`config.mk`:
```
export PLATFORM = asap7
export DESIGN_NAME = interrupt_controller
export DESIGN_NICKNAME = d
export VERILOG_FILES = /design/src/rtl/mips_pkg.sv /design/src/rtl/irq_edge_detect.sv /design/src/rtl/interrupt_controller.sv
export SDC_FILE = /design/constraint.sdc
export NUM_CORES = 1
export LEC_CHECK = 0
export CAP_MARGIN = 30
export CORE_UTILIZATION = 30
export CORNER = BC
export CTS_CLUSTER_SIZE = 40
export DETAILED_ROUTE_END_ITERATION = 12
export DONT_BUFFER_PORTS = 1
export PLACE_DENSITY = 0.52
export SKIP_CTS_REPAIR_TIMING = 1
export SLEW_MARGIN = 5
export SYNTH_ARGS = -nofsm -noshare
export SYNTH_HDL_FRONTEND = slang
export SYNTH_HIERARCHICAL = 1
export SYNTH_MINIMUM_KEEP_SIZE = 0
export SYNTH_SLANG_ARGS = --single-unit
```
`constraint.sdc`:
```
# times in ps, capacitances in fF
create_clock -name clk -period 450 [get_ports clk]
set_clock_uncertainty 10 [all_clocks]
set_input_delay 90 -clock clk [delete_from_list [all_inputs] [get_ports clk]]
set_output_delay 90 -clock clk [all_outputs]
set_load 1 [all_outputs]
```
`src/rtl/mips_pkg.sv`:
```
// Shared definitions for the CPU control path: opcodes seen at jump control,
// the interrupt vector address and the interrupt controller FSM state type.
package mips_pkg;

  localparam logic [5:0] OP_RET = 6'b010000;
  localparam logic [5:0] OP_JMP = 6'b011000;
  localparam logic [5:0] OP_JV  = 6'b011100;
  localparam logic [5:0] OP_JNV = 6'b011101;
  localparam logic [5:0] OP_JZ  = 6'b011110;
  localparam logic [5:0] OP_JNZ = 6'b011111;

  // Jump control redirects here on an accepted interrupt.
  localparam logic [15:0] IRQ_VECTOR = 16'hF000;

  typedef enum logic [1:0] {
    ST_IDLE    = 2'd0,
    ST_FIRE    = 2'd1,
    ST_HOLD    = 2'd2,
    ST_SERVICE = 2'd3
  } irq_state_t;

  // True for any opcode that is about to use the return-address/flags path.
  function automatic logic is_flow_op(input logic [5:0] op);
    return (op == OP_RET) || (op == OP_JMP) || (op == OP_JV) ||
           (op == OP_JNV) || (op == OP_JZ)  || (op == OP_JNZ);
  endfunction

endpackage

```
`src/rtl/irq_edge_detect.sv`:
```
// Rising-edge detector for the interrupt request lines.
// Define IRQ_SYNC_EN to insert a 2-flop synchronizer ahead of the detector.
module irq_edge_detect #(
  parameter int WIDTH = 4
) (
  input  logic             clk,
  input  logic             reset,
  input  logic [WIDTH-1:0] i_src,
  output logic [WIDTH-1:0] o_edge
);

  logic [WIDTH-1:0] w_src;
  logic [WIDTH-1:0] r_src_q;

`ifdef IRQ_SYNC_EN
  logic [WIDTH-1:0] r_sync1;
  logic [WIDTH-1:0] r_sync2;

  always_ff @(posedge clk or negedge reset) begin
    if (!reset) begin
      r_sync1 <= '0;
      r_sync2 <= '0;
    end else begin
      r_sync1 <= i_src;
      r_sync2 <= r_sync1;
    end
  end

  assign w_src = r_sync2;
`else
  assign w_src = i_src;
`endif

  always_ff @(posedge clk or negedge reset) begin
    if (!reset) begin
      r_src_q <= '0;
    end else begin
      r_src_q <= w_src;
    end
  end

  assign o_edge = w_src & ~r_src_q;

endmodule

```
`src/rtl/interrupt_controller.sv`:
```
// Edge-latched, masked, fixed-priority interrupt controller feeding jump control.
// Optional IRQ_SYNC_EN adds input synchronizers (2 extra cycles of latency).
module interrupt_controller
  import mips_pkg::*;
#(
  parameter int NUM_SRC = 4,
  parameter int HOLDOFF = 2
) (
  input  logic               clk,
  input  logic               reset,
  input  logic [NUM_SRC-1:0] irq_src,
  input  logic [5:0]         op,
  input  logic               mask_we,
  input  logic [NUM_SRC-1:0] mask_wdata,
  output logic               interrupt,
  output logic [3:0]         irq_id,
  output logic               in_service,
  output logic [NUM_SRC-1:0] pending,
  output logic [1:0]         o_dbg_state
);

  localparam int HCW = (HOLDOFF > 1) ? $clog2(HOLDOFF) : 1;
  localparam logic [HCW-1:0] HOLD_LAST = HCW'(HOLDOFF - 1);

  irq_state_t         r_state;
  irq_state_t         w_state_nxt;
  logic [HCW-1:0]     r_hold_cnt;
  logic [NUM_SRC-1:0] r_mask;
  logic [NUM_SRC-1:0] r_pending;
  logic [3:0]         r_irq_id;

  logic [NUM_SRC-1:0] w_edge;
  logic [NUM_SRC-1:0] w_req;
  logic [NUM_SRC-1:0] w_grant_vec;
  logic [NUM_SRC-1:0] w_clr;
  logic [3:0]         w_grant_idx;
  logic               w_fire;

  irq_edge_detect #(
    .WIDTH (NUM_SRC)
  ) u_edge (
    .clk    (clk),
    .reset  (reset),
    .i_src  (irq_src),
    .o_edge (w_edge)
  );

  // Grant always sees the registered mask, so a same-cycle mask write is not yet visible.
  assign w_req = r_pending & r_mask;

  always_comb begin
    w_grant_idx = '0;
    w_grant_vec = '0;
    for (int i = NUM_SRC - 1; i >= 0; i--) begin
      if (w_req[i]) begin
        w_grant_idx    = 4'(i);
        w_grant_vec    = '0;
        w_grant_vec[i] = 1'b1;
      end
    end
  end

  always_comb begin
    w_state_nxt = r_state;
    w_fire      = 1'b0;
    case (r_state)
      ST_IDLE: begin
        if ((|w_req) && !is_flow_op(op)) begin
          w_state_nxt = ST_FIRE;
          w_fire      = 1'b1;
        end
      end
      ST_FIRE: w_state_nxt = ST_HOLD;
      // RET is deliberately not looked at while jump control is still capturing flags.
      ST_HOLD: begin
        if (r_hold_cnt == HOLD_LAST) begin
          w_state_nxt = ST_SERVICE;
        end
      end
      ST_SERVICE: begin
        if (op == OP_RET) begin
          w_state_nxt = ST_IDLE;
        end
      end
      default: w_state_nxt = ST_IDLE;
    endcase
  end

  always_ff @(posedge clk or negedge reset) begin
    if (!reset) begin
      r_state <= ST_IDLE;
    end else begin
      r_state <= w_state_nxt;
    end
  end

  always_ff @(posedge clk or negedge reset) begin
    if (!reset) begin
      r_hold_cnt <= '0;
    end else if (r_state == ST_HOLD) begin
      r_hold_cnt <= r_hold_cnt + 1'b1;
    end else begin
      r_hold_cnt <= '0;
    end
  end

  always_ff @(posedge clk or negedge reset) begin
    if (!reset) begin
      r_mask <= '0;
    end else if (mask_we) begin
      r_mask <= mask_wdata;
    end
  end

  // A new edge on the granted source is ORed in after the clear, so it survives.
  assign w_clr = w_fire ? w_grant_vec : '0;

  always_ff @(posedge clk or negedge reset) begin
    if (!reset) begin
      r_pending <= '0;
    end else begin
      r_pending <= (r_pending & ~w_clr) | w_edge;
    end
  end

  always_ff @(posedge clk or negedge reset) begin
    if (!reset) begin
      r_irq_id <= '0;
    end else if (w_fire) begin
      r_irq_id <= w_grant_idx;
    end
  end

  // interrupt is a state decode: one cycle wide, no path from irq_src, no ready.
  assign interrupt   = (r_state == ST_FIRE);
  assign in_service  = (r_state != ST_IDLE);
  assign irq_id      = r_irq_id;
  assign pending     = r_pending;
  assign o_dbg_state = r_state;

endmodule

```
`asap7_excerpts/config.mk`:
```
# Excerpt of asap7/config.mk
# The design's config.mk overrides what is set with ?=.
export DONT_USE_CELLS          = *x1p*_ASAP7* *xp*_ASAP7*
export DONT_USE_CELLS          += SDF* ICG*
export PLACE_DENSITY ?= 0.60
export MIN_ROUTING_LAYER       ?= M2
export MIN_CLK_ROUTING_LAYER   ?= M4
export MAX_ROUTING_LAYER       ?= M7
```
`asap7_excerpts/tech.lef`:
```
# Excerpt of asap7/lef/asap7_tech_1x_201209.lef
LAYER M2
  TYPE ROUTING ;
  DIRECTION HORIZONTAL ;
  WIDTH 0.018 ;
  PITCH 0.045 0.036 ;
END M2
LAYER M3
  TYPE ROUTING ;
  DIRECTION VERTICAL ;
  PITCH 0.036 ;
  WIDTH 0.018 ;
END M3
LAYER M4
  TYPE ROUTING ;
  DIRECTION HORIZONTAL ;
  PITCH 0.048 ;
  WIDTH 0.024 ;
END M4
LAYER M5
  TYPE ROUTING ;
  DIRECTION VERTICAL ;
  PITCH 0.048 ;
  WIDTH 0.024 ;
END M5
LAYER M6
  TYPE ROUTING ;
  DIRECTION HORIZONTAL ;
  PITCH 0.064 ;
  WIDTH 0.032 ;
END M6
LAYER M7
  TYPE ROUTING ;
  DIRECTION VERTICAL ;
  PITCH 0.064 ;
  WIDTH 0.032 ;
  TYPE ROUTING ;
  DIRECTION VERTICAL ;
END M7
# Excerpt of asap7/lef/asap7sc7p5t_28_R_1x_220121a.lef
SITE asap7sc7p5t
  CLASS CORE ;
  SIZE 0.054 BY 0.270 ;
END asap7sc7p5t
```
`asap7_excerpts/setRC.tcl`:
```
# Excerpt of asap7/setRC.tcl
# kohm/um and fF/um, for estimates until the routed wires are extracted.
set_layer_rc -layer M2 -resistance 4.62311E-02 -capacitance 1.84542E-01
set_layer_rc -layer M3 -resistance 3.63251E-02 -capacitance 1.53955E-01
set_layer_rc -layer M4 -resistance 2.03083E-02 -capacitance 1.89434E-01
set_layer_rc -layer M5 -resistance 1.93005E-02 -capacitance 1.71593E-01
set_layer_rc -layer M6 -resistance 1.18619E-02 -capacitance 1.76146E-01
set_layer_rc -layer M7 -resistance 1.25311E-02 -capacitance 1.47030E-01
set_wire_rc -signal -resistance 3.23151E-02 -capacitance 1.73323E-01
set_wire_rc -clock -resistance 5.13971E-02 -capacitance 1.44549E-01
```
`asap7_excerpts/cells.lib`:
```
/* Excerpt of the cell library that the flow read, with its values unchanged. It holds, for a
   selection of cell families, the type with the most total area after synthesis (run 1). It also
   covers part of the worst setup path after layout (run 1). Some of that path's arcs have their
   delay table, with only the index points near the path's slews and loads. Units and nominal
   conditions, the same in each file, are given once. Other cells, attributes and tables are
   omitted. */
/* asap7/lib/NLDM/asap7sc7p5t_INVBUF_RVT_FF_nldm_220122.lib.gz */
library (asap7sc7p5t_INVBUF_RVT_FF_nldm_211120) {
  delay_model : table_lookup;
  capacitive_load_unit (1,ff);
  leakage_power_unit : "1pW";
  time_unit : "1ps";
  voltage_unit : "1V";
  nom_temperature : 0;
  nom_voltage : 0.77;
  operating_conditions (PVT_0P77V_0C) {
    process : 1;
    temperature : 0;
    voltage : 0.77;
  }
  lu_table_template (delay_template_7x7_x1) {
    variable_1 : input_net_transition;
    variable_2 : total_output_net_capacitance;
  }
  cell (INVx1_ASAP7_75t_R) {
    area : 0.04374;
    leakage_power () {
      value : 32.6162;
    }
    pin (Y) {
      direction : output;
      function : "!A";
      timing () {
        related_pin : "A";
        timing_sense : negative_unate;
        timing_type : combinational;
        cell_rise (delay_template_7x7_x1) {
          index_1 ("40, 80, 160");
          index_2 ("1.44, 2.88, 5.76");
          values ( \
            "15.3862, 21.4407, 30.6086", \
            "20.7902, 28.861, 41.2033", \
            "28.3053, 39.0587, 55.8996" \
          );
        }
      }
    }
    pin (A) {
      direction : input;
      capacitance : 0.683716;
    }
  }
}
/* asap7/lib/NLDM/asap7sc7p5t_SIMPLE_RVT_FF_nldm_211120.lib.gz */
library (asap7sc7p5t_SIMPLE_RVT_FF_nldm_250407) {
  lu_table_template (delay_template_7x7) {
    variable_1 : input_net_transition;
    variable_2 : total_output_net_capacitance;
  }
  cell (AND2x2_ASAP7_75t_R) {
    area : 0.08748;
    pin (Y) {
      direction : output;
      function : "(A * B)";
      timing () {
        related_pin : "B";
        timing_sense : positive_unate;
        timing_type : combinational;
        cell_rise (delay_template_7x7) {
          index_1 ("10, 20, 40");
          index_2 ("1.44, 2.88");
          values ( \
            "16.0074, 18.5079", \
            "18.674, 21.1732", \
            "22.2, 24.7497" \
          );
        }
      }
    }
    pin (A) {
      direction : input;
      capacitance : 0.565527;
    }
    pin (B) {
      direction : input;
      capacitance : 0.577011;
    }
  }
  cell (AND2x4_ASAP7_75t_R) {
    area : 0.1458;
    cell_leakage_power : 182.783;
    leakage_power () {
      value : 182.783;
    }
    pin (Y) {
      direction : output;
      function : "(A * B)";
    }
    pin (A) {
      direction : input;
      capacitance : 1.12829;
    }
    pin (B) {
      direction : input;
      capacitance : 1.0873;
    }
  }
  cell (NOR2x1_ASAP7_75t_R) {
    area : 0.08748;
    cell_leakage_power : 45.8729;
    leakage_power () {
      value : 45.8729;
    }
    pin (Y) {
      direction : output;
      function : "(!A * !B)";
    }
    pin (A) {
      direction : input;
      capacitance : 1.08944;
    }
    pin (B) {
      direction : input;
      capacitance : 1.10419;
    }
  }
}
/* asap7/lib/NLDM/asap7sc7p5t_SEQ_RVT_FF_nldm_220123.lib */
library (asap7sc7p5t_SEQ_RVT_FF_nldm_220123) {
  lu_table_template (delay_template_7x7) {
    variable_1 : input_net_transition;
    variable_2 : total_output_net_capacitance;
  }
  cell (DFFASRHQNx1_ASAP7_75t_R) {
    area : 0.37908;
    leakage_power () {
      value : 190.671;
    }
    pin (QN) {
      direction : output;
      function : "IQN";
      timing () {
        related_pin : "CLK";
        timing_sense : non_unate;
        timing_type : rising_edge;
        cell_fall (delay_template_7x7) {
          index_1 ("20, 40");
          index_2 ("2.88, 5.76");
          values ( \
            "51.0991, 60.73", \
            "55.2367, 64.8754" \
          );
        }
      }
    }
    pin (CLK) {
      direction : input;
      capacitance : 0.503152;
    }
    pin (D) {
      direction : input;
      capacitance : 0.623429;
    }
    pin (RESETN) {
      direction : input;
      capacitance : 0.802909;
    }
    pin (SETN) {
      direction : input;
      capacitance : 1.16446;
    }
    ff (IQN,IQNN) {
      clear : "!SETN";
      clocked_on : "CLK";
      next_state : "!D";
      preset : "!RESETN";
    }
  }
}
```
# == Word-level counts from Yosys, hierarchy flattened ==
# Cells that the tools add are included.
# classes
add_sub_neg,1
n_eq_ne,12
muxes,16
bitwise,6
n_reduce_logical,11
# op_table
cell,n
"== test 6 x 5 -> 1 bit, second input constant",6
two-way mux 4 bit,5
two-way mux 2 bit,7
AND 4 bit,3
inverter 4 bit,2
case mux 2 bit (4 select lines),1
"!= test 2 bit, second input constant",3
logical OR 1 bit,5
"== test 2 bit, second input constant",2
OR 4 bit,1
OR reduction 4 bit,1
two-way mux 1 bit,3
AND reduction 3 bit,1
"== test 2 x 1 -> 1 bit, second input constant",1
logical NOT 2 bit,1
nonzero test 2 bit,1
"adder 1 bit, second input constant",1
logical AND 1 bit,1
logical NOT 1 bit,1
# word_totals
regBits,19
inputBits,17
wordCells,52

# == Logic depth before layout (Yosys ltp) ==
# Gate-level depths: netlist (run 1).
# depth
ltp_word,14
mapped_depth,4
mapped_depth_nobuf,4

# == Hierarchy ==
# The synthesis (run 1) kept the hierarchy.
# by_module_without_submodules
module,instances,cells_per_inst,area_per_inst_um2,seq_area_each_um2
interrupt_controller,1,70,10.119,4.928
irq_edge_detect,1,9,2.143,1.516

# == Least setup slack after synthesis (run 1) ==
# OpenSTA, ideal clock, no wires.
# synth_path
kind,input to register
start,input op[5]
end,register r_pending[2] (netlist: pending[2])
setup_time_ps,14.6
arrival_ps,167.4
required_time_ps,425.4
setup_slack_ps,258.0
stages,4
cell_sequence,INVx1 -> AND4x2 -> OR3x2 -> OA22x2
# synth_between
elab_chain_cells,14
# synth_rtl
element,line,source
from (decl),interrupt_controller.sv:12,"input logic [5:0] op,"
== test 6 x 5 -> 1 bit,mips_pkg.sv:24,return (op == OP_RET) || (op == OP_JMP) || (op == OP_JV) ||
logical OR 1 bit (3 in series),mips_pkg.sv:24,
logical OR 1 bit,mips_pkg.sv:25,(op == OP_JNV) || (op == OP_JZ) || (op == OP_JNZ);
logical OR 1 bit *,mips_pkg.sv:25,
logical NOT 1 bit *,interrupt_controller.sv:68,if ((|w_req) && !is_flow_op(op)) begin
logical AND 1 bit *,interrupt_controller.sv:68,
two-way mux 1 bit *,interrupt_controller.sv:68,
two-way mux 1 bit *,interrupt_controller.sv:66,case (r_state)
two-way mux 4 bit *,interrupt_controller.sv:116,assign w_clr = w_fire ? w_grant_vec : '0;
inverter 4 bit *,interrupt_controller.sv:122,r_pending <= (r_pending & ~w_clr) | w_edge;
AND 4 bit *,interrupt_controller.sv:122,
OR 4 bit *,interrupt_controller.sv:122,
to (signal assigned),interrupt_controller.sv:122,
to (decl),interrupt_controller.sv:29,logic [NUM_SRC-1:0] r_pending;
# Mark *: on every way between the ends. The rest lies on a longest branch, timed or not.
# A chain may end at the register's enable or synchronous reset.

# == Worst setup path in the final report (run 1) ==
# layout_path
start,register r_state[0] (netlist: o_dbg_state[0])
end,output interrupt
# layout_between
elab_chain_cells,1
# layout_rtl
element,line,source
from (decl),interrupt_controller.sv:25,irq_state_t r_state;
from (signal assigned),interrupt_controller.sv:93,r_state <= w_state_nxt;
== test 2 x 1 -> 1 bit,interrupt_controller.sv:135,assign interrupt = (r_state == ST_FIRE);
to (decl),interrupt_controller.sv:15,"output logic interrupt,"
# No other way between the ends.

# == Cells and area after synthesis (run 1), for the excerpt's cell types ==
# synth_cells_by_type
cell,n,total_area_um2
DFFASRHQNx1,17,6.444
NOR2x1,8,0.700
AND2x4,4,0.583
INVx1,11,0.481
AND2x2,2,0.175
other types (21),37,3.878
all cells,79,12.262

# == Cell delays on the worst setup path of the routed design (run 1) ==
# Extracted parasitics: loads include the wires, and delays are computed at the effective capacitance, not at the whole load.
# layout_path_start
kind,register to output
launch_clk_at_ps,32.7
# layout_path_arcs
cell,arc,edge_in_out,wire_delay_in_ps,input_transition_ps,fanout,load_cap_fF,cell_delay_ps
DFFASRHQNx1,CLK to QN,rise to fall,0.0,22.5,5,5.68,60.4
INVx1,A to Y,fall to rise,0.8,41.6,2,1.80,17.1
AND2x2,B to Y,rise to rise,0.1,21.2,1,1.13,18.3
# layout_path_end
arrival_ps,129.6
required_time_ps,350.0
setup_slack_ps,220.4

==> results by group, run 1 <==
Yosys
  • Count of yosys warnings during synthesis: 33
  • Top cells by instance count after synthesis: 17 x DFFASRHQNx1_ASAP7_75t_R, 11 x INVx1_ASAP7_75t_R, 8 x NOR2x1_ASAP7_75t_R
  • Average instance area after synthesis: 0.1552 um^2
  • Cell type with the largest total area after synthesis: DFFASRHQNx1_ASAP7_75t_R
  • Area of the mapped netlist: 12.26 um^2
  • Post-synthesis sequential area ratio: 52.56%
  • Cell types with the largest area share after synthesis: DFFASRHQNx1_ASAP7_75t_R 53%, NOR2x1_ASAP7_75t_R 5.7%, AND2x4_ASAP7_75t_R 4.8%, INVx1_ASAP7_75t_R 3.9%, AO21x1_ASAP7_75t_R 3.6%
  • Number of standard cells after synthesis: 79
  • Fraction of post-synthesis cell area in the top cell type by area: 52.56%
  • Number of distinct standard cells referenced by the synthesized netlist: 26
  • Dominant synthesized flop cell: DFFASRHQNx1_ASAP7_75t_R
  • Proportion of register bits with asynchronous set or reset after synthesis: 100.0%
  • Cell with the most instances after synthesis: DFFASRHQNx1_ASAP7_75t_R
  • #FFs+latches synth: 17

Route
  • Detailed-routed wire length on M4: 18 um
  • Routed length on M2: 74 um
  • Residual DRC: 0
  • Residual antenna-violating net count after detailed routing: 0
  • Routed wirelength normalized by instance count: 1.415 um
  • Vias per std cell: 5.141
  • Total detailed-routing wirelength: 201 um
  • Pre-Repair DR Iteration Count: 2
  • Initial drt markers: 20
  • M3 routed wirelength: 84 um
  • Via count: 730

STA
  • Pins Over Slew Limit: 0
  • Count of final hold-check violations: 0
  • Worst slew margin relative to its limit: 86.08%
  • Setup TNS: 0 ps
  • RSZ-0062 raised after global routing: no
  • Max Clock Freq: 4.356 GHz
  • Ratio of final minimum period to clock period: 51.02%
  • Final period demand of the worst path: 229.6 ps
  • Pin slew with the least headroom to its limit: 44.56 ps
  • Final count of negative-setup-slack endpoints: 0

Clock network
  • Clock tree sinks: 17
  • H-tree level count: 1
  • TritonCTS clock tree: done
  • Clock buffer count from CTS: 3
  • Clock-pin slew on the worst setup and hold paths: 22 ps
  • Largest buffer count on any clock path: 2
  • Clk Latency, worst-skew pair: 33 ps
  • CTS root buffer: BUFx2_ASAP7_75t_R

Setup path
  • Sort of element at the start of the critical path: flip-flop
  • Critical setup path kind: flip-flop to primary output
  • Crit path arrival time: 130 ps
  • WP data required: 350 ps
  • Largest fanout on the critical path: 5
  • Critical Path Sink Type: primary output

Placed design
  • Number of port buffers: 0
  • Final HPWL DP: 163.7 um
  • Final Wtd Congestion: 0.4766

Floorplan
  • Count of pins on the block boundary: 29
  • Starting density of the core: 31.25%
  • Horizontal extent of the die: 8.393 um
  • Row Count: 23
  • Die height: 8.393 um
  • Core footprint: 39.23 um^2
  • Die Outline Area: 70.44 um^2

Min path
  • Type of the most critical hold path: input pin to asynchronous set/reset pin

Layout
  • ANT cells: 0
  • Count of filler cells inserted in the layout: 197
  • Ratio of cells with drive above 1 in the final layout: 23.96%
  • Final nets: 114
  • Area growth syn-to-layout: 18.55%

Pwr
  • Final Total Pwr: 0.1271 mW
  • Static leakage: 6.837 nW
  • Power per cell area: 8741 mW/mm^2
  • Maximum VDD drop: 1.767 mV

Global route
  • Number of global-route vias before repair: 713
  • GRT Overall Usage: 3.919%
  • Wire length of the first global-routing pass: 324 um
  • Total overflow reported by the global router: 0
  • Maximum number of pins on one net before global-route repair: 18

Run
  • Max-cap violations: 0

Run status
  • Run status: finished clean
final cells by class:
cell class / count / area, um^2 / area share, %
clock buffer: 4 / 0.4520 / 3.109
tie: 19 / 0.8311 / 5.717
inverter: 12 / 0.5395 / 3.711
tap: 46 / 1.341 / 9.228
multi-input combinational: 44 / 4.928 / 33.90
sequential: 17 / 6.444 / 44.33
through the flow:
stage / instances / instance area [um^2] / util, % / worst slack (ps) / hold slack, ps
detailed placement: 138 / 14.08 / 35.90 / 253.4 / 29.31
floorplan: 95 / 12.96 / - / 258.0 / 27.20
finish: 142 / 14.54 / 37.05 / 220.4 / 25.71
CTS: 142 / 14.54 / 37.05 / 218.8 / 24.98
global placement: 138 / 14.08 / 35.90 / 254.1 / 29.59
global route: 142 / 14.54 / 37.05 / 215.9 / 23.22
flip-flops by register name, indices dropped and copies added (netlist names):
signal          flops
irq_id              2
o_dbg_state         2
pending             4
r_hold_cnt          1
r_mask              4
u_edge/r_src_q      4
worst paths after layout:
kind / start / to / slack [ps] / depth (start not counted)
setup reg to reg: o_dbg_state[0]$_DFFE_PN0P_ / pending[1]$_DFF_PN0_ / 283 / 4
max in group asynchronous: reset / u_edge/r_src_q[1]$_DFF_PN0_ / 392 / 0
min in group clk: irq_id[0]$_DFFE_PN0P_ / irq_id[0]$_DFFE_PN0P_ / 29 / 1
setup / recovery: o_dbg_state[0]$_DFFE_PN0P_ / interrupt / 220 / 2
hold reg to reg: irq_id[0]$_DFFE_PN0P_ / irq_id[0]$_DFFE_PN0P_ / 29 / 1
hold / removal: reset / u_edge/r_src_q[0]$_DFF_PN0_ / 26 / 0
critical path, cell delays in order, from the launching register on:
cell and delay, ps:
DFFASRHQNx1_ASAP7_75t_R 60, INVx1_ASAP7_75t_R 17, AND2x2_ASAP7_75t_R 18
cells in the final DEF, fill, tap and decap left out, types with 2 or more instances in the layout:
master,synthesis,layout
DFFASRHQNx1_ASAP7_75t_R,17,17
TIEHIx1_ASAP7_75t_R,2,17
INVx1_ASAP7_75t_R,11,11
NOR2x1_ASAP7_75t_R,8,8
AO21x1_ASAP7_75t_R,5,5
AND2x4_ASAP7_75t_R,4,4
OA22x2_ASAP7_75t_R,3,3
OR3x1_ASAP7_75t_R,3,3
NAND2x1_ASAP7_75t_R,3,3
BUFx2_ASAP7_75t_R,3,3
OR2x2_ASAP7_75t_R,2,2
AND2x2_ASAP7_75t_R,2,2
OA21x2_ASAP7_75t_R,2,2
AOI22x1_ASAP7_75t_R,2,2
TIELOx1_ASAP7_75t_R,1,2
metal layers:
layer | part of all wire (%) | vias up | global-route usage (%)
M7 | 0 | - | 0
M5 | 11 | 0 | 2.962
M6 | 0 | 0 | 0
M3 | 42 | 53 | 6.617
M4 | 9.0 | 23 | 2.101
M2 | 37 | 384 | 7.983
M1 | - | 270 | -
power by group:
part / switching (mW) / internal, mW
combinational: 0.00990 / 0.0100
clock: 0.0185 / 0.0240
sequential: 0.00741 / 0.0572
total: 0.0358 / 0.0912
logic make-up (layout without fill, tap and decap cells):
group,Yosys count,after routing,share of synthesized area [%]
buffers and inverters,15,16,6.183
AND/OR/NAND/NOR,27,27,22.24
AO/OA/AOI/OAI,17,17,17.95
flip-flops,17,17,52.56
other,3,19,1.070
No activity file was read; power rests on OpenSTA's default activity.
==> run 2, diff against run 1 <==
Clock period 450 ps to 220 ps, I/O delays scaled along.
==> results by group, run 2 (same netlist as run 1, synthesis figures left out) <==
Clock network
  • Clock buffer count from CTS: 3
  • CTS root buffer: BUFx2_ASAP7_75t_R
  • Largest buffer count on any clock path: 2
  • Clk Latency, worst-skew pair: 33 ps
  • Clock tree sinks: 17
  • H-tree level count: 1
  • Clock-pin slew on the worst setup and hold paths: 23 ps
  • TritonCTS clock tree: done

Route
  • Residual DRC: 0
  • M3 routed wirelength: 92 um
  • Pre-Repair DR Iteration Count: 2
  • Residual antenna-violating net count after detailed routing: 0
  • Initial drt markers: 6
  • Routed wirelength normalized by instance count: 1.329 um
  • Routed length on M2: 84 um
  • Detailed-routed wire length on M4: 17 um
  • Vias per std cell: 4.741
  • Total detailed-routing wirelength: 210 um
  • Via count: 749

STA
  • Final period demand of the worst path: 183.8 ps
  • Ratio of final minimum period to clock period: 83.56%
  • Count of final hold-check violations: 0
  • Final count of negative-setup-slack endpoints: 0
  • RSZ-0062 raised after global routing: no
  • Pin slew with the least headroom to its limit: 53.14 ps
  • Pins Over Slew Limit: 0
  • Worst slew margin relative to its limit: 83.39%
  • Max Clock Freq: 5.440 GHz
  • Setup TNS: 0 ps
  • Post-route setup slack: 36.17 ps
  • Worst hold slack across all endpoints: 4.154 ps

Run status
  • Run status: finished clean

Pwr
  • Static leakage: 7.527 nW
  • Maximum VDD drop: 3.475 mV
  • Final Total Pwr: 0.2696 mW
  • Power per cell area: 17170 mW/mm^2

Min path
  • Type of the most critical hold path: input pin to asynchronous set/reset pin

Floorplan
  • Horizontal extent of the die: 8.393 um
  • Die height: 8.393 um
  • Starting density of the core: 31.25%
  • Row Count: 23
  • Count of pins on the block boundary: 29
  • Core footprint: 39.23 um^2
  • Die Outline Area: 70.44 um^2

Layout
  • Multi-input logic area: 4.928 um^2
  • Ratio of cells with drive above 1 in the final layout: 34.82%
  • Final nets: 130
  • Most common cell after layout, fill and taps aside: BUFx2_ASAP7_75t_R
  • ANT cells: 0
  • Count of filler cells inserted in the layout: 192
  • Leading cell types in the layout, fill and taps excluded: 19 x BUFx2_ASAP7_75t_R, 17 x DFFASRHQNx1_ASAP7_75t_R, 17 x TIEHIx1_ASAP7_75t_R
  • Area growth syn-to-layout: 28.06%
  • Area taken by flip-flops and latches: 6.444 um^2
  • Core occupancy in the finished layout: 40.02%

Setup path
  • WP data required: 166 ps
  • Critical path buffers and inverters: 1
  • Family with the most delay on the worst path: flip-flops
  • Logic depth of the worst setup path including buffers: 2
  • Largest fanout on the critical path: 5
  • Critical setup path kind: flip-flop to primary output
  • List of cells traversed by the critical path: INVx1, AND2x2
  • Depth of the most critical reg-to-reg path: 4
  • Max incr delay on CP: 61 ps
  • Slowest stage cell, crit path: DFFASRHQNx1_ASAP7_75t_R
  • Sort of element at the start of the critical path: flip-flop
  • Crit path arrival time: 130 ps
  • Critical Path Sink Type: primary output

Placed design
  • Number of port buffers: 0
  • Final HPWL DP: 167.1 um
  • Final Wtd Congestion: 0.4742
  • Place WS: 57.07 ps

Global route
  • Maximum number of pins on one net before global-route repair: 18
  • Number of global-route vias before repair: 695
  • Wire length of the first global-routing pass: 330 um
  • Total overflow reported by the global router: 0
  • GRT Overall Usage: 3.856%

Run
  • Max-cap violations: 0
-- run 2: cell count changes in the layout (fill, tap and decap cells not counted) --
cell | previous run | this run
BUFx2_ASAP7_75t_R | 3 | 19
-- run 2: final cells by class --
type	count	area share, %
clock buffers	4	2.878
flip-flops and latches	17	41.04
well taps	46	8.542
repair buffers	16	7.428
multi-input cells	44	31.38
tie cells	19	5.292
inverters	12	3.435
-- run 2: through the flow --
step | cells | area (um^2)
after floorplan | 95 | 12.96
after global placement | 138 | 14.08
after detailed placement | 138 | 14.08
after CTS | 142 | 14.54
after global routing | 158 | 15.70
final | 158 | 15.70
-- run 2: path summary, 6_finish.rpt --
path | slack [ps] | start | endpoint
max in group asynchronous | 185 | reset | r_mask[1]$_DFFE_PN0P_
worst max-delay path | 36 | o_dbg_state[0]$_DFFE_PN0P_ | interrupt
worst min register to register | 29 | irq_id[0]$_DFFE_PN0P_ | irq_id[0]$_DFFE_PN0P_
worst min-delay path | 4 | reset | irq_id[1]$_DFFE_PN0P_
min in group clk | 7 | mask_wdata[3] | r_mask[3]$_DFFE_PN0P_
worst max register to register | 53 | o_dbg_state[0]$_DFFE_PN0P_ | pending[1]$_DFF_PN0_
-- run 2: layer usage --
| metal | vias up | GRT usage, % | share of wire [%] |
|---|---|---|---|
| M2 | 398 | 7.650 | 40 |
| M7 | - | 0 | 0 |
| M4 | 20 | 2.101 | 8.1 |
| M3 | 29 | 7.363 | 44 |
| M5 | 0 | 1.953 | 7.1 |
| M1 | 302 | - | - |
| M6 | 0 | 0 | 0 |
-- run 2: where the power goes --
part	internal (mW)	switching, mW	leakage [nW]	total, mW
clock network	0.0491	0.0384	0.359	0.0875
logic	0.0259	0.0241	5.08	0.0501
registers	0.117	0.0150	2.09	0.132
total	0.192	0.0775	7.53	0.270
==> run 3, diff against run 2 <==
Settings changed: ABC_AREA set to 1, PLACE_DENSITY 0.52 to 0.54.
Clock period 220 ps to 150 ps, I/O delays scaled along.
==> results by group, run 3 <==
Run status
  • Run status: finished with violations
  • Violations in the final reports: setup timing

Clock network
  • Clk Latency, worst-skew pair: 34 ps
  • Clock tree sinks: 17
  • H-tree level count: 1
  • Largest buffer count on any clock path: 2
  • TritonCTS clock tree: done
  • CTS root buffer: BUFx2_ASAP7_75t_R
  • Clock-pin slew on the worst setup and hold paths: 25 ps
  • Clock buffer count from CTS: 3

Setup path
  • Critical Path Sink Type: primary output
  • Crit path arrival time: 125 ps
  • WP data required: 110 ps
  • Critical setup path kind: flip-flop to primary output
  • Sort of element at the start of the critical path: flip-flop
  • Largest fanout on the critical path: 3

Yosys
  • Cell with the most instances after synthesis: DFFASRHQNx1_ASAP7_75t_R
  • Number of standard cells after synthesis: 103
  • Proportion of register bits with asynchronous set or reset after synthesis: 100.0%
  • Count of yosys warnings during synthesis: 33
  • Number of distinct standard cells referenced by the synthesized netlist: 22
  • Average instance area after synthesis: 0.1425 um^2
  • #FFs+latches synth: 17
  • Top cells by instance count after synthesis: 17 x DFFASRHQNx1_ASAP7_75t_R, 15 x INVx1_ASAP7_75t_R, 10 x NOR2x1_ASAP7_75t_R
  • Cell type with the largest total area after synthesis: DFFASRHQNx1_ASAP7_75t_R
  • Area of the mapped netlist: 14.68 um^2
  • Post-synthesis sequential area ratio: 43.89%
  • Fraction of post-synthesis cell area in the top cell type by area: 43.89%
  • Dominant synthesized flop cell: DFFASRHQNx1_ASAP7_75t_R
  • Cell types with the largest area share after synthesis: DFFASRHQNx1_ASAP7_75t_R 44%, NOR2x1_ASAP7_75t_R 6.0%, NOR3x1_ASAP7_75t_R 5.5%, AND2x4_ASAP7_75t_R 5.0%, NAND2x1_ASAP7_75t_R 4.8%

Pwr
  • Power per cell area: 34910 mW/mm^2
  • Maximum VDD drop: 7.045 mV
  • Static leakage: 12.03 nW

Floorplan
  • Starting density of the core: 31.23%
  • Die height: 8.995 um
  • Count of pins on the block boundary: 29
  • Row Count: 25
  • Core footprint: 47.02 um^2
  • Die Outline Area: 80.91 um^2
  • Horizontal extent of the die: 8.995 um

Global route
  • Wire length of the first global-routing pass: 403 um
  • Total overflow reported by the global router: 0
  • Maximum number of pins on one net before global-route repair: 18
  • Number of global-route vias before repair: 920
  • GRT Overall Usage: 4.088%

Layout
  • Area growth syn-to-layout: 48.16%
  • Leading cell types in the layout, fill and taps excluded: 26 x BUFx2_ASAP7_75t_R, 21 x BUFx3_ASAP7_75t_R, 17 x DFFASRHQNx1_ASAP7_75t_R, 17 x TIEHIx1_ASAP7_75t_R, 11 x INVx1_ASAP7_75t_R
  • Most common cell after layout, fill and taps aside: BUFx2_ASAP7_75t_R
  • Post-layout instance area: 21.75 um^2
  • Final nets: 187
  • ANT cells: 0
  • Filler-free cell count of the finished design: 219
  • Ratio of cells with drive above 1 in the final layout: 48.52%

STA
  • Pin slew with the least headroom to its limit: 54.87 ps
  • Ratio of final minimum period to clock period: 109.8%
  • Post-route setup slack: -14.74 ps
  • Pins Over Slew Limit: 0
  • Final count of negative-setup-slack endpoints: 12
  • Max Clock Freq: 6.070 GHz
  • Worst slew margin relative to its limit: 82.85%
  • Final period demand of the worst path: 164.7 ps
  • Count of final hold-check violations: 0
  • RSZ-0062 raised after global routing: yes

Placed design
  • Post-Place Cell Area: 17.88 um^2
  • Final HPWL DP: 205.6 um
  • Final Wtd Congestion: 0.4842
  • Instance count after placement with tap cells included: 181
  • Number of port buffers: 0

Min path
  • Type of the most critical hold path: input pin to asynchronous set/reset pin

Route
  • Total detailed-routing wirelength: 266 um
  • Residual DRC: 0
  • Pre-Repair DR Iteration Count: 2
  • Routed wirelength normalized by instance count: 1.215 um
  • Initial drt markers: 6
  • Via count: 995
  • Vias per std cell: 4.543
  • Residual antenna-violating net count after detailed routing: 0

Run
  • Max-cap violations: 0
run 3: cell types whose count changed after synthesis, moves of 4 or more:
cell and delta:
INVx1_ASAP7_75t_R +4, INVx2_ASAP7_75t_R +4, OAI21x1_ASAP7_75t_R +6, NAND2x1_ASAP7_75t_R +5, NOR2x2_ASAP7_75t_R +4, NOR3x1_ASAP7_75t_R +5
run 3: layout make-up:
class	count	area (um^2)
tie cells	19	0.8311
clock buffers	4	0.4520
multi-input cells	58	7.028
well taps	50	1.458
flip-flops and latches	17	6.444
fillers	239	25.27
repair buffers	51	4.505
inverters	20	1.035
run 3: final timing paths:
check	endpoint	cells past startpoint	slack [ps]	from
min in group clk	r_mask[0]$_DFFE_PN0P_	3	7	mask_wdata[0]
max in group asynchronous	irq_id[0]$_DFFE_PN0P_	2	116	reset
worst min register to register	irq_id[1]$_DFFE_PN0P_	1	29	irq_id[1]$_DFFE_PN0P_
worst max-delay path	in_service	3	-15	o_dbg_state[1]$_DFFE_PN0P_
worst max register to register	pending[2]$_DFF_PN0_	7	-11	pending[1]$_DFF_PN0_
worst min-delay path	u_edge/r_src_q[3]$_DFF_PN0_	2	0.9	reset
run 3: metal layers:
| metal | GRT usage [%] | wire length (um) | share of wire (%) |
|---|---|---|---|
| M5 | 1.538 | 16 | 6.0 |
| M6 | 0 | 0 | 0 |
| M4 | 3.410 | 29 | 11 |
| M2 | 8.436 | 98 | 37 |
| M3 | 6.942 | 123 | 46 |
| M7 | 0 | 0 | 0 |
run 3: per-stage QoR:
step	total power, mW	TNS [ps]	hold WS, ps	utilization (%)	setup slack [ps]
after detailed placement	0.5350	-20.85	3.786	38.02	-5.830
after global routing	0.7851	-139.4	1.746	46.26	-18.80
after global placement	0.5300	-9.338	3.554	38.02	-3.834
final	0.7595	-85.83	0.8756	46.26	-14.74
after floorplan	0.4664	-7.833	3.097	-	-5.144
after CTS	0.6621	-106.9	-35.58	38.98	-20.27
run 3: cells by family after synthesis:
family / share of synthesized area, %
and+or+nand+nor: 31.68
buffers and inverters: 9.930
AOI/OAI and AO/OA: 13.60
DFF: 43.89
other: 0.8937
run 3: where the power goes:
part | total, mW | internal (mW) | switching, mW
logic | 0.394 | 0.198 | 0.196
clock network | 0.129 | 0.0720 | 0.0574
registers | 0.236 | 0.206 | 0.0302
run 3: critical path: stages (launching register included):
cell and delay (ps):
DFFASRHQNx1_ASAP7_75t_R 52, AND2x4_ASAP7_75t_R 21, INVx4_ASAP7_75t_R 6, BUFx6f_ASAP7_75t_R 12
